`config.mk`:
```
export PLATFORM = asap7
export DESIGN_NAME = uart_tx_fifo
export DESIGN_NICKNAME = d
export VERILOG_FILES = /design/src/rtl/uart_tx_fifo.sv
export SDC_FILE = /design/constraint.sdc
export NUM_CORES = 1
export LEC_CHECK = 0
export ABC_CLOCK_PERIOD_IN_PS = 470
export BUFFER_PORTS_ARGS = -buffer_cell BUFx2_ASAP7_75t_R
export CAP_MARGIN = 20
export CORE_UTILIZATION = 43
export CORNER = TC
export DETAILED_ROUTE_END_ITERATION = 8
export PLACE_DENSITY = 0.68
export RECOVER_POWER = 50
export SLEW_MARGIN = 20
export SYNTH_ARGS = -nofsm -noshare
export SYNTH_HDL_FRONTEND = slang
export SYNTH_SLANG_ARGS = --single-unit
```
`constraint.sdc`:
```
# times in ps, capacitances in fF
create_clock -name clk_i -period 470 [get_ports clk_i]
set_clock_uncertainty 10 [all_clocks]
set_input_delay 94 -clock clk_i [delete_from_list [all_inputs] [get_ports clk_i]]
set_output_delay 94 -clock clk_i [all_outputs]
set_load 0.5 [all_outputs]
```
`src/rtl/uart_tx_fifo.sv`:
```
// UART transmitter with a small input FIFO.
// Sends 8 data bits LSB-first, an optional parity bit and one stop bit, at a fixed baud divider.
// Queued bytes go out back-to-back with no idle gap between frames.
module uart_tx_fifo #(
   parameter int unsigned BAUD_DIV   = 868,
   parameter int unsigned FIFO_DEPTH = 4,
   parameter bit          PARITY_EN  = 1'b0,
   parameter bit          PARITY_ODD = 1'b0
) (
   input  logic                          clk_i,
   input  logic                          rst_i,
   input  logic [7:0]                    tx_data_i,
   input  logic                          tx_valid_i,
   output logic                          tx_ready_o,
   output logic                          tx_o,
   output logic                          busy_o,
   output logic [$clog2(FIFO_DEPTH):0]   fifo_cnt_o
);

   localparam int unsigned PtrW  = $clog2(FIFO_DEPTH);
   localparam int unsigned CntW  = PtrW + 1;
   localparam int unsigned BaudW = $clog2(BAUD_DIV);
   localparam logic [BaudW-1:0] BaudLast = BaudW'(BAUD_DIV - 1);
   localparam logic [CntW-1:0]  CntFull  = CntW'(FIFO_DEPTH);

   typedef enum logic [2:0] {StIdle, StStart, StData, StParity, StStop} state_e;

   logic [7:0]       mem_q [FIFO_DEPTH];
   logic [PtrW-1:0]  wr_ptr_q, wr_ptr_d, rd_ptr_q, rd_ptr_d;
   logic [CntW-1:0]  cnt_q, cnt_d;
   state_e           state_q, state_d;
   logic [BaudW-1:0] baud_q, baud_d;
   logic [2:0]       bit_q, bit_d;
   logic [7:0]       shift_q, shift_d, byte_q, byte_d;
   logic             tx_q, tx_d;
   logic             push, pop, load, fifo_empty, baud_end;

   assign tx_ready_o = (cnt_q != CntFull);
   assign fifo_empty = (cnt_q == '0);
   assign push       = tx_valid_i && tx_ready_o;
   assign baud_end   = (baud_q == BaudLast);

   // FIFO pointer and occupancy next-state
   always_comb begin
      wr_ptr_d = wr_ptr_q;
      rd_ptr_d = rd_ptr_q;
      cnt_d    = cnt_q;
      if (push) wr_ptr_d = wr_ptr_q + 1'b1;
      if (pop)  rd_ptr_d = rd_ptr_q + 1'b1;
      unique case ({push, pop})
         2'b10:   cnt_d = cnt_q + 1'b1;
         2'b01:   cnt_d = cnt_q - 1'b1;
         default: cnt_d = cnt_q;
      endcase
   end

   // FIFO storage; contents are don't-care until written, so no reset
   always_ff @(posedge clk_i) begin
      if (push) mem_q[wr_ptr_q] <= tx_data_i;
   end

   // Frame FSM next-state; load pops the head byte and starts a new frame
   always_comb begin
      state_d = state_q;
      baud_d  = baud_q;
      bit_d   = bit_q;
      shift_d = shift_q;
      byte_d  = byte_q;
      tx_d    = tx_q;
      load    = 1'b0;
      unique case (state_q)
         StIdle: begin
            baud_d = '0;
            tx_d   = 1'b1;
            load   = !fifo_empty;
         end
         StStart: begin
            baud_d = baud_q + 1'b1;
            if (baud_end) begin
               baud_d  = '0;
               tx_d    = shift_q[0];
               shift_d = shift_q >> 1;
               bit_d   = '0;
               state_d = StData;
            end
         end
         StData: begin
            baud_d = baud_q + 1'b1;
            if (baud_end) begin
               baud_d = '0;
               if (bit_q == 3'd7) begin
                  if (PARITY_EN) begin
                     tx_d    = ^byte_q ^ PARITY_ODD;
                     state_d = StParity;
                  end else begin
                     tx_d    = 1'b1;
                     state_d = StStop;
                  end
               end else begin
                  tx_d    = shift_q[0];
                  shift_d = shift_q >> 1;
                  bit_d   = bit_q + 1'b1;
               end
            end
         end
         StParity: begin
            baud_d = baud_q + 1'b1;
            if (baud_end) begin
               baud_d  = '0;
               tx_d    = 1'b1;
               state_d = StStop;
            end
         end
         StStop: begin
            baud_d = baud_q + 1'b1;
            if (baud_end) begin
               baud_d  = '0;
               state_d = StIdle;
               load    = !fifo_empty;
            end
         end
         default: state_d = StIdle;
      endcase
      if (load) begin
         shift_d = mem_q[rd_ptr_q];
         byte_d  = mem_q[rd_ptr_q];
         tx_d    = 1'b0;
         baud_d  = '0;
         state_d = StStart;
      end
      pop = load;
   end

   // State registers, asynchronously cleared to an idle line
   always_ff @(posedge clk_i or posedge rst_i) begin
      if (rst_i) begin
         wr_ptr_q <= '0;
         rd_ptr_q <= '0;
         cnt_q    <= '0;
         state_q  <= StIdle;
         baud_q   <= '0;
         bit_q    <= '0;
         shift_q  <= '0;
         byte_q   <= '0;
         tx_q     <= 1'b1;
      end else begin
         wr_ptr_q <= wr_ptr_d;
         rd_ptr_q <= rd_ptr_d;
         cnt_q    <= cnt_d;
         state_q  <= state_d;
         baud_q   <= baud_d;
         bit_q    <= bit_d;
         shift_q  <= shift_d;
         byte_q   <= byte_d;
         tx_q     <= tx_d;
      end
   end

   assign tx_o       = tx_q;
   assign busy_o     = (state_q != StIdle) || !fifo_empty;
   assign fifo_cnt_o = cnt_q;

endmodule

```
==> results of run 1 <==
[cells in the mapped netlist, drive strengths merged]
master / n / area share (%)
NAND2: 29 / 5.3
OR3: 6 / 1.1
OR2: 6 / 1.1
OAI21: 6 / 1.5
NOR2: 58 / 11
AO221: 1 / 0.31
OR4: 2 / 0.43
AO21: 57 / 11
INV: 32 / 2.9
OA211: 9 / 2.2
OA31: 1 / 0.46
XNOR2: 8 / 2.7
BUF: 19 / 3.3
AND2: 10 / 1.8
MAJ: 1 / 0.28
AO211: 1 / 0.49
AOI21: 3 / 0.74
XOR2: 1 / 0.34
AND3: 15 / 2.8
DFFASRHQN: 32 / 26
DFFHQN: 32 / 20
NOR3: 1 / 0.34
OR5: 2 / 0.49
AND4: 2 / 0.43
AO32: 2 / 0.49
OA22: 1 / 0.31
OAI22: 3 / 0.92
OA21: 11 / 2.4
TIEHI: 1 / 0.092
AND5: 1 / 0.25
[registers in the layout (all words and copies together), names as in the netlist]
register,count
bit_q,3
rd_ptr_q,2
tx_o,1
state_q,3
baud_q,10
fifo_cnt_o,3
mem_q,32
wr_ptr_q,2
shift_q,8
[power by group]
group          internal (uW)  switching, uW
Combinational           99.0           74.0
Sequential               225           41.7
Clock                   69.7           60.8
Total                    394            177
[final cells by class]
class,count,share of cell area [%]
multi-input combinational,237,43.6
sequential,64,40.7
tap,76,4.20
clock buffer,13,3.26
inverter,32,2.65
tie,32,2.65
timing repair buffer,18,2.52
clock inverter,3,0.415
[placed cells by master, fill, tap and decap left out, drive strengths merged, types with 2 or more instances in the layout]
cell type	Yosys	layout
BUF	19	31
OR3	6	6
AND4	2	2
OR2	6	6
AOI21	3	3
XNOR2	8	8
OA211	9	9
AND2	10	10
NOR2	58	58
TIEHI	1	32
AND3	15	15
OAI21	6	6
OR5	2	2
OA21	11	11
DFFASRHQN	32	32
OAI22	3	3
INV	32	35
AO21	57	57
OR4	2	2
NAND2	29	29
AO32	2	2
DFFHQN	32	32
[worst register-to-register path, stage delays in order (launching register included)]
cell and delay [ps]:
DFFASRHQNx1_ASAP7_75t_R 93, INVx1_ASAP7_75t_R 49, OA31x2_ASAP7_75t_R 44, AO211x2_ASAP7_75t_R 57
NAND2x1_ASAP7_75t_R 48, OA22x2_ASAP7_75t_R 28, AO221x1_ASAP7_75t_R 27
[metrics by stage]
stage                     instance area [um^2]  setup WS, ps
after CTS                                 52.7          95.3
after floorplan                           48.8           162
after global placement                    50.8           117
final                                     52.7          98.8
after global routing                      52.7          84.2
after detailed placement                  50.8           109
[routing by layer]
metal  vias to the layer above  GRT usage [%]  wire, um
M7                           -              0         0
M6                           0              0         0
M5                           0           1.99        19
M4                          21           1.80        42
M3                         104           11.6       348
M2                        1631           14.6       309
M1                        1214              -         -
[final timing paths]
path	end	start	cells past startpoint	slack, ps
setup / recovery	busy_o	state_q[0]	4	99
hold / removal	mem_q[2][1]	tx_data_i[1]	2	41
setup reg to reg	fifo_cnt_o[2]	state_q[2]	6	100
hold reg to reg	shift_q[7]	shift_q[7]	1	48
max in group asynchronous	baud_q[7]	rst_i	3	286
min in group asynchronous	baud_q[5]	rst_i	2	60
[cells by family after synthesis]
logic type	count (synthesis)	share of synthesized area, %
AO/OA/AOI/OAI	95	20.3
AND/OR/NAND/NOR	132	24.8
buffers and inverters	51	6.30
other	1	0.0921
adder cells (fa/ha/maj)	1	0.276
XOR/XNOR	9	3.07
flip-flops	64	45.2
==> results by group, run 1 <==
Timing
  – Setup repair after global routing missed its margin: false
  – Hold violation count in the final report: 0
  – Final period demand of the worst path: 371 ps
  – Number of max-slew violations in the final report: 0
  – Setup_tns: 0 ps
  – Final period util: 79.0%
  – Achievable frequency: 2690 MHz
  – Max-Slew Margin vs Limit: 44.7%
  – Worst hold margin: 41.0 ps
  – Pin slew with the least headroom to its limit: 177 ps
  – Total setup violations reported at the end of the flow: 0

Min path
  – Class of the worst hold path: in -> reg

GRT
  – Number of global-route vias before repair: 2790
  – Wire length of the first global-routing pass: 1.24 mm
  – Overflow left after global routing: 0
  – Total routing resource utilization after global routing: 6.10%
  – Maximum number of pins on one net before global-route repair: 34

Synth
  – Count of state elements after synthesis: 64
  – Netlist Area Pre-Place: 47.5 um^2
  – Count of mapped cells out of synthesis: 353
  – Yosys synthesis warning count: 1
  – Sequential cell area fraction in the yosys report: 45.2%
  – Avg Synthesized Cell Area: 0.134 um^2
  – Number of library cell types mapped by synthesis: 34

Worst setup path
  – Delay of the slowest cell on the worst path: 96 ps
  – Category of the most critical setup path: reg -> out
  – Critical-path top delay cell: DFFASRHQNx1_ASAP7_75t_R
  – CP Data Arrival Time: 267 ps
  – Kind of end point of the critical path: output pin
  – Chain of cells forming the critical path: AND2x2 -> NAND2x1 -> OR3x1 -> BUFx2
  – Critical Path RT: 366 ps
  – Launching element type of the critical path: register
  – Total buffers and inverters traversed by the critical path: 1
  – Cell family contributing the most delay on the critical path: flip-flops
  – Crit-path max FO: 8

Final layout
  – # diodes: 0
  – Multi-input gate area in the final layout: 23.0 um^2
  – Final standard cell utilization of the core: 49.1%
  – # fillers: 543
  – Share of cells above drive strength 1: 20.6%
  – Area overhead of the layout relative to synthesis: 11.1%
  – Number of cells in the finished layout apart from fillers: 475
  – Count of nets after finishing: 405
  – Register area: 21.5 um^2

Clock network
  – Number of clock sinks: 64
  – Worst skew pair latency: 63 ps
  – H-Tree Level Count: 3
  – Hold_buf cts: 0
  – Buffer count from post-CTS setup fixing: 0
  – Total clock buffers created by CTS: 9
  – Maximum root-to-sink buffer count: 2
  – Clock transition at the registers of the reported paths: 35 ps
  – Clock root buffer: BUFx2_ASAP7_75t_R
  – Clock tree from TritonCTS: done
  – Post-CTS resize count: 0

Detailed routing
  – Number of antenna-violating nets in the routed design: 0
  – Vias after detailed routing: 2970
  – Post-DR wirelength/cell: 1.51 um
  – Ratio of routed vias to standard cells: 6.25
  – Starting DRT DRC Count: 88
  – Residual DRC: 0
  – Number of iterations in the first detailed-routing pass: 3
  – Total routed wirelength: 719 um

Pwr
  – Static Leak: 0.0404 uW
  – Cell Pwr Density: 10800 nW/um^2
  – Peak VDD IR: 3.72 mV
  – Overall power: 570 uW

Floorplanning
  – Die Y-Extent: 12.5 um
  – Overall die width: 12.5 um
  – Die outline area: 156 um^2
  – Number of placed I/O pins: 17
  – Number of placement rows: 38
  – Core outline area: 107 um^2
  – Starting density of the core: 44.2%

Placement
  – Number of port buffers: 16
  – Placed wire-length estimate after detailed placement: 498 um
  – Weighted congestion reported at the end of routability-driven placement: 0.506
  – Cell count after placement: 459

Status
  – Outcome: complete, no violations

Job
  – Max-Cap Viols: 0
Note: power is estimated with default switching activity, not from simulation.
==> run 2: changes to the inputs <==
Settings changed: ABC_AREA from default to 1, ABC_CLOCK_PERIOD_IN_PS 470 to 390.
Clock period 470 ps to 390 ps, I/O delays scaled along.
==> results by group, run 2 <==
Status
  – Outcome: complete, no violations

Final layout
  – Largest register FFs: 32 (unchanged)
  – Area overhead of the layout relative to synthesis: 11.1% (about the same)
  – # diodes: 0 (unchanged)
  – Count of nets after finishing: 420 (+3.7%)
  – Commonest non-fill, non-tap cell in the layout: AO21x1_ASAP7_75t_R
  – Register with the highest flop count: mem_q
  – Most used cells in the layout excluding fill and tap cells: 55 x AO21x1_ASAP7_75t_R, 48 x NOR2x1_ASAP7_75t_R, 41 x NAND2x1_ASAP7_75t_R
  – Share of cells above drive strength 1: 23.2% (+2.6 points)
  – Final standard cell utilization of the core: 48.8% (-0.23 points)
  – Top flop regs: mem_q (32), baud_q (10), shift_q (8)

Job
  – Max-Cap Viols: 0 (unchanged)

Worst setup path
  – Startpoint of the most critical setup path: fifo_cnt_o[0]
  – Worst R2R Path Depth: 7 (+1)
  – Kind of end point of the critical path: register
  – Chain of cells forming the critical path: NAND2x1 -> INVx4 -> NAND2x2 -> NAND2x1 -> OR3x1 -> NAND2x1 -> OA21x2
  – Dominant cell type by count on the critical path: NAND2x1_ASAP7_75t_R
  – Startpoint of the lowest-slack register-to-register path: fifo_cnt_o[0]
  – Total buffers and inverters traversed by the critical path: 1 (unchanged)
  – Critical Path RT: 429 ps (+63 ps)
  – Count of cell instances traversed by the critical path: 7 (+3)
  – Cell family contributing the most delay on the critical path: simple AND/OR/NAND/NOR gates
  – CP Data Arrival Time: 401 ps (+134 ps)
  – Minimum setup slack among reg-to-reg paths: 28 ps (-73 ps)
  – Delay of the slowest cell on the worst path: 87 ps (-9 ps)
  – Crit path capture: mem_q[3][2]
  – Category of the most critical setup path: reg -> reg
  – Launching element type of the critical path: register
  – Endpoint of the most critical register-to-register path: mem_q[3][2]
  – Crit-path max FO: 16 (+8)
  – Critical-path top delay cell: OR3x1_ASAP7_75t_R

Synth
  – Count leader, synth: AO21x1_ASAP7_75t_R
  – Async SR Flop Fraction: 50.0% (unchanged)
  – Avg Synthesized Cell Area: 0.137 um^2 (+1.7%)
  – Cell types occupying the most area after synthesis: DFFASRHQNx1_ASAP7_75t_R 25%, DFFHQNx1_ASAP7_75t_R 19%, AO21x1_ASAP7_75t_R 9.8%
  – Predominant post-synthesis flop cell: DFFHQNx1_ASAP7_75t_R
  – Proportion of netlist area held by the largest area contributor: 24.6% (-0.92 points)
  – Top cell types by occurrence after synthesis: 55 x AO21x1_ASAP7_75t_R, 48 x NOR2x1_ASAP7_75t_R, 37 x NAND2x1_ASAP7_75t_R
  – Count of state elements after synthesis: 64 (unchanged)
  – Count of mapped cells out of synthesis: 360 (+2.0%)
  – Sequential cell area fraction in the yosys report: 43.6% (-1.6 points)
  – Yosys synthesis warning count: 1 (unchanged)
  – Number of library cell types mapped by synthesis: 30 (-12%)
  – Netlist Area Pre-Place: 49.2 um^2 (+3.7%)
  – Top cell type by total area after synthesis: DFFASRHQNx1_ASAP7_75t_R

Placement
  – Number of port buffers: 16 (unchanged)
  – Weighted congestion reported at the end of routability-driven placement: 0.504 (-0.26%)
  – Placed wire-length estimate after detailed placement: 531 um (+6.6%)

Floorplanning
  – Starting density of the core: 44.0% (-0.21 points)
  – Number of placement rows: 39 (+2.6%)
  – Number of placed I/O pins: 17 (unchanged)
  – Core outline area: 112 um^2 (+4.2%)
  – Overall die width: 12.7 um (+1.5%)
  – Die Y-Extent: 12.7 um (+1.5%)
  – Die outline area: 161 um^2 (+3.1%)

Timing
  – Hold violation count in the final report: 0 (unchanged)
  – Number of max-slew violations in the final report: 0 (unchanged)
  – Final period demand of the worst path: 362 ps
  – Achievable frequency: 2760 MHz
  – Setup_tns: 0 ps (unchanged)
  – Final period util: 92.9%
  – Setup repair after global routing missed its margin: false
  – Pin slew with the least headroom to its limit: 145 ps (-32.1 ps)
  – Total setup violations reported at the end of the flow: 0 (unchanged)
  – Max-Slew Margin vs Limit: 54.7% (+10 points)

Detailed routing
  – M2 Wirelength: 318 um (+2.9%)
  – Number of antenna-violating nets in the routed design: 0 (unchanged)
  – Post-DR wirelength/cell: 1.47 um (-2.9%)
  – Starting DRT DRC Count: 34 (-61%)
  – Routed length on M3: 349 um (+0.29%)
  – Residual DRC: 0 (unchanged)
  – Total routed wirelength: 723 um (+0.56%)
  – Total M4 wirelength after detailed routing: 38 um (-9.5%)
  – Vias after detailed routing: 2986 (+0.54%)
  – Ratio of routed vias to standard cells: 6.07 (-2.9%)
  – Number of iterations in the first detailed-routing pass: 3 (unchanged)

Clock network
  – Clock tree from TritonCTS: done
  – Total clock buffers created by CTS: 9 (unchanged)
  – Clock transition at the registers of the reported paths: 24 ps (-11 ps)
  – Maximum root-to-sink buffer count: 2 (unchanged)
  – Hold_buf cts: 0 (unchanged)
  – Buffer count from post-CTS setup fixing: 0 (unchanged)
  – Worst skew pair latency: 63 ps (about the same)
  – Number of clock sinks: 64 (unchanged)
  – Post-CTS resize count: 0 (unchanged)
  – H-Tree Level Count: 3 (unchanged)
  – Clock root buffer: BUFx4_ASAP7_75t_R

Pwr
  – Static Leak: 0.0446 uW (+10%)
  – Cell Pwr Density: 12700 nW/um^2 (+18%)
  – Peak VDD IR: 3.64 mV (-2.3%)

GRT
  – Maximum number of pins on one net before global-route repair: 19 (-44%)
  – Wire length of the first global-routing pass: 1.26 mm (+2.0%)
  – Total routing resource utilization after global routing: 5.86% (-0.25 points)
  – Number of global-route vias before repair: 2835 (+1.6%)
  – Overflow left after global routing: 0 (unchanged)

Min path
  – Class of the worst hold path: in -> reg
run 2: report_power, final:
| part | switching, uW | total (uW) | internal, uW | leakage, uW |
|---|---|---|---|---|
| logic | 92.0 | 202 | 110 | 0.0286 |
| registers | 41.5 | 310 | 268 | 0.0128 |
| clock network | 76.7 | 184 | 108 | 0.00320 |
| total | 210 | 697 | 487 | 0.0446 |
run 2: cell type report:
cell class	count	area, um^2
tap	78	2.27
multi-input combinational	244	23.8
fill	577	57.3
timing repair buffer	22	1.68
sequential	64	21.5
clock inverter	4	0.335
inverter	36	1.71
tie	32	1.40
clock buffer	12	2.00
run 2: worst min-delay path by stage:
stage                      start     endpoint  slack, ps  cells past startpoint
global placement      shift_q[7]   shift_q[7]         47                      1
finish              tx_data_i[3]  mem_q[2][3]         30                      2
detailed placement    shift_q[7]   shift_q[7]         47                      1
global route        tx_data_i[5]  mem_q[1][5]         27                      2
CTS                 tx_data_i[3]  mem_q[2][3]         29                      2
floorplan             shift_q[7]   shift_q[7]         45                      1
run 2: cells by family (layout without fill, tap and decap cells):
| group | after synthesis | in the layout | share of synthesized area [%] |
|---|---|---|---|
| AOI/OAI and AO/OA | 110 | 110 | 22.0 |
| DFF | 64 | 64 | 43.6 |
| buffers and inverters | 51 | 74 | 7.43 |
| other | 1 | 32 | 0.0888 |
| and+or+nand+nor | 126 | 126 | 24.3 |
| xor gates and xnor gates | 8 | 8 | 2.61 |
run 2: metal layers:
metal,vias up,track usage (%),share of wire (%)
M3,90,11.3,48
M5,0,1.74,2.2
M4,22,1.98,5.3
M7,-,0,0
M6,0,0,0
M1,1231,-,-
M2,1643,13.7,44
run 2: through the flow:
step / total power, uW / hold slack [ps] / std cells / setup WS [ps] / instance area, um^2
after floorplan: 514 / 44.7 / 391 / 89.3 / 50.6
after global placement: 520 / 47.4 / 476 / 50.9 / 52.7
after detailed placement: 522 / 47.3 / 476 / 45.5 / 52.7
after CTS: 704 / 28.8 / 492 / 22.9 / 55.0
after global routing: 720 / 27.0 / 492 / 14.6 / 54.7
final: 697 / 29.5 / 492 / 27.8 / 54.7
==> run 3: changes to the inputs <==
Settings changed: REMOVE_ABC_BUFFERS from default to 1.
==> results by group, run 3 (synthesis results as in run 2) <==
Status
  – Outcome: complete, no violations

Worst setup path
  – Minimum setup slack among reg-to-reg paths: 29 ps (about the same)
  – Kind of end point of the critical path: register
  – Delay of the slowest cell on the worst path: 90 ps (+2 ps)
  – Total buffers and inverters traversed by the critical path: 1 (unchanged)
  – Launching element type of the critical path: register
  – Startpoint of the most critical setup path: fifo_cnt_o[0]
  – Chain of cells forming the critical path: NAND2x1 -> INVx4 -> NAND2x2 -> NAND2x1 -> OR3x1 -> NAND2x1 -> OA21x2
  – Critical-path top delay cell: OR3x1_ASAP7_75t_R
  – Crit-path max FO: 16 (unchanged)
  – Startpoint of the lowest-slack register-to-register path: fifo_cnt_o[0]
  – Critical Path RT: 430 ps (about the same)
  – Cell family contributing the most delay on the critical path: simple AND/OR/NAND/NOR gates
  – Dominant cell type by count on the critical path: NAND2x1_ASAP7_75t_R
  – CP Data Arrival Time: 401 ps (about the same)
  – Worst R2R Path Depth: 7 (unchanged)
  – Endpoint of the most critical register-to-register path: mem_q[0][7]
  – Category of the most critical setup path: reg -> reg

Clock network
  – Clock root buffer: BUFx4_ASAP7_75t_R
  – Number of clock sinks: 64 (unchanged)
  – Total clock buffers created by CTS: 9 (unchanged)
  – Maximum root-to-sink buffer count: 2 (unchanged)
  – Buffer count from post-CTS setup fixing: 0 (unchanged)
  – Post-CTS resize count: 0 (unchanged)
  – H-Tree Level Count: 3 (unchanged)
  – Clock tree from TritonCTS: done
  – Worst skew pair latency: 62 ps (about the same)
  – Clock transition at the registers of the reported paths: 22 ps (-2 ps)
  – Hold_buf cts: 0 (unchanged)

Pwr
  – Part of the power in combinational logic: 30.4% (+1.3 points)
  – Proportion of power drawn by the clock network: 23.3% (-3.2 points)
  – Overall power: 668 uW (-4.1%)
  – Fraction of power spent switching nets: 31.0% (+0.82 points)
  – Static Leak: 0.0436 uW (-2.2%)
  – Switching Power: 207 uW (-1.5%)
  – Cell Pwr Density: 12300 nW/um^2 (-3.2%)
  – Int Pwr: 461 uW (-5.2%)
  – Seq pwr share: 46.3% (+1.8 points)
  – Peak VDD IR: 2.91 mV (-20%)

Final layout
  – Commonest non-fill, non-tap cell in the layout: AO21x1_ASAP7_75t_R
  – Count of nets after finishing: 419 (-0.24%)
  – # fillers: 599 (+3.8%)
  – Top flop regs: mem_q (32), baud_q (10), shift_q (8)
  – Share of cells above drive strength 1: 23.0% (-0.19 points)
  – Most used cells in the layout excluding fill and tap cells: 55 x AO21x1_ASAP7_75t_R, 48 x NOR2x1_ASAP7_75t_R, 41 x NAND2x1_ASAP7_75t_R
  – Largest register FFs: 32 (unchanged)
  – Final standard cell utilization of the core: 48.4% (-0.46 points)
  – Register with the highest flop count: mem_q
  – # diodes: 0 (unchanged)
  – Number of cells in the finished layout apart from fillers: 491 (-0.20%)
  – Area overhead of the layout relative to synthesis: 10.0%

Placement
  – Weighted congestion reported at the end of routability-driven placement: 0.509 (+0.95%)
  – Cell count after placement: 475 (-0.21%)
  – Number of port buffers: 16 (unchanged)
  – Placed wire-length estimate after detailed placement: 530 um (-0.28%)

Timing
  – Setup_tns: 0 ps (unchanged)
  – Number of max-slew violations in the final report: 0 (unchanged)
  – Final period util: 92.6% (-0.24 points)
  – Total setup violations reported at the end of the flow: 0 (unchanged)
  – Max-Slew Margin vs Limit: 53.8% (-0.88 points)
  – Achievable frequency: 2770 MHz (+0.26%)
  – Setup repair after global routing missed its margin: false
  – Final period demand of the worst path: 361 ps (-0.944 ps)
  – Pin slew with the least headroom to its limit: 148 ps (+2.82 ps)
  – Hold violation count in the final report: 0 (unchanged)

GRT
  – Total routing resource utilization after global routing: 5.89% (+0.035 points)
  – Maximum number of pins on one net before global-route repair: 21 (+2)
  – Overflow left after global routing: 0 (unchanged)
  – Number of global-route vias before repair: 2733 (-3.6%)
  – Wire length of the first global-routing pass: 1.24 mm (-1.7%)

Floorplanning
  – Overall die width: 12.7 um (unchanged)
  – Die Y-Extent: 12.7 um (unchanged)
  – Die outline area: 161 um^2 (unchanged)
  – Number of placed I/O pins: 17 (unchanged)
  – Number of placement rows: 39 (unchanged)
  – Core outline area: 112 um^2 (unchanged)
  – Starting density of the core: 44.0% (unchanged)

Detailed routing
  – Vias after detailed routing: 2951 (-1.2%)
  – Post-DR wirelength/cell: 1.51 um (+2.7%)
  – Total routed wirelength: 741 um (+2.5%)
  – Starting DRT DRC Count: 57 (+68%)
  – Number of iterations in the first detailed-routing pass: 3 (unchanged)
  – Residual DRC: 0 (unchanged)
  – Number of antenna-violating nets in the routed design: 0 (unchanged)
  – Ratio of routed vias to standard cells: 6.01 (-0.97%)

Min path
  – Class of the worst hold path: in -> async

Job
  – Max-Cap Viols: 0 (unchanged)
[run 3: changes by cell type in the layout (fill, tap and decap cells not counted), sizes merged]
cell	before	now
INV	40	39
[run 3: worst max path at each step]
stage                     depth (start not counted)          end  slack (ps)
after detailed placement                          7   shift_q[6]          49
after global routing                             10   shift_q[5]          11
after global placement                            7   shift_q[6]          52
final                                             7  mem_q[0][7]          29
after floorplan                                   8   shift_q[1]          19
after CTS                                         5       busy_o          23
[run 3: final cells by class]
cell class,count,area (um^2),area share [%]
Clock buffer,13,1.66,3.07
Clock inverter,3,0.248,0.457
Inverter,36,1.71,3.15
Multi-Input combinational cell,244,23.8,44.0
Sequential cell,64,21.5,39.6
Tap cell,78,2.27,4.20
Tie cell,32,1.40,2.58
Timing Repair Buffer,21,1.59,2.93
[run 3: power by group through the flow]
| stage | registers, uW | logic, uW | clock network (uW) |
|---|---|---|---|
| after floorplan | 314 | 179 | 0 |
| after global placement | 318 | 203 | 0 |
| after detailed placement | 318 | 204 | 0 |
| after CTS | 312 | 205 | 158 |
| after global routing | 314 | 214 | 165 |
| final | 309 | 203 | 156 |
[run 3: routing by layer]
metal | routed length, um | vias to the layer above | track usage (%)
M4 | 33 | 22 | 1.95
M6 | 0 | 0 | 0
M2 | 326 | 1637 | 13.9
M3 | 360 | 63 | 11.1
M1 | - | 1229 | -
M7 | 0 | - | 0
M5 | 20 | 0 | 2.04
[run 3: through the flow]
| stage | hold slack (ps) | worst slack, ps | area [um^2] |
|---|---|---|---|
| final | 28.9 | 28.7 | 54.2 |
| after global placement | 46.3 | 52.3 | 52.6 |
| after global routing | 26.3 | 10.7 | 54.2 |
| after floorplan | 44.7 | 18.9 | 48.7 |
| after detailed placement | 47.6 | 49.2 | 52.6 |
| after CTS | 28.2 | 23.4 | 54.5 |
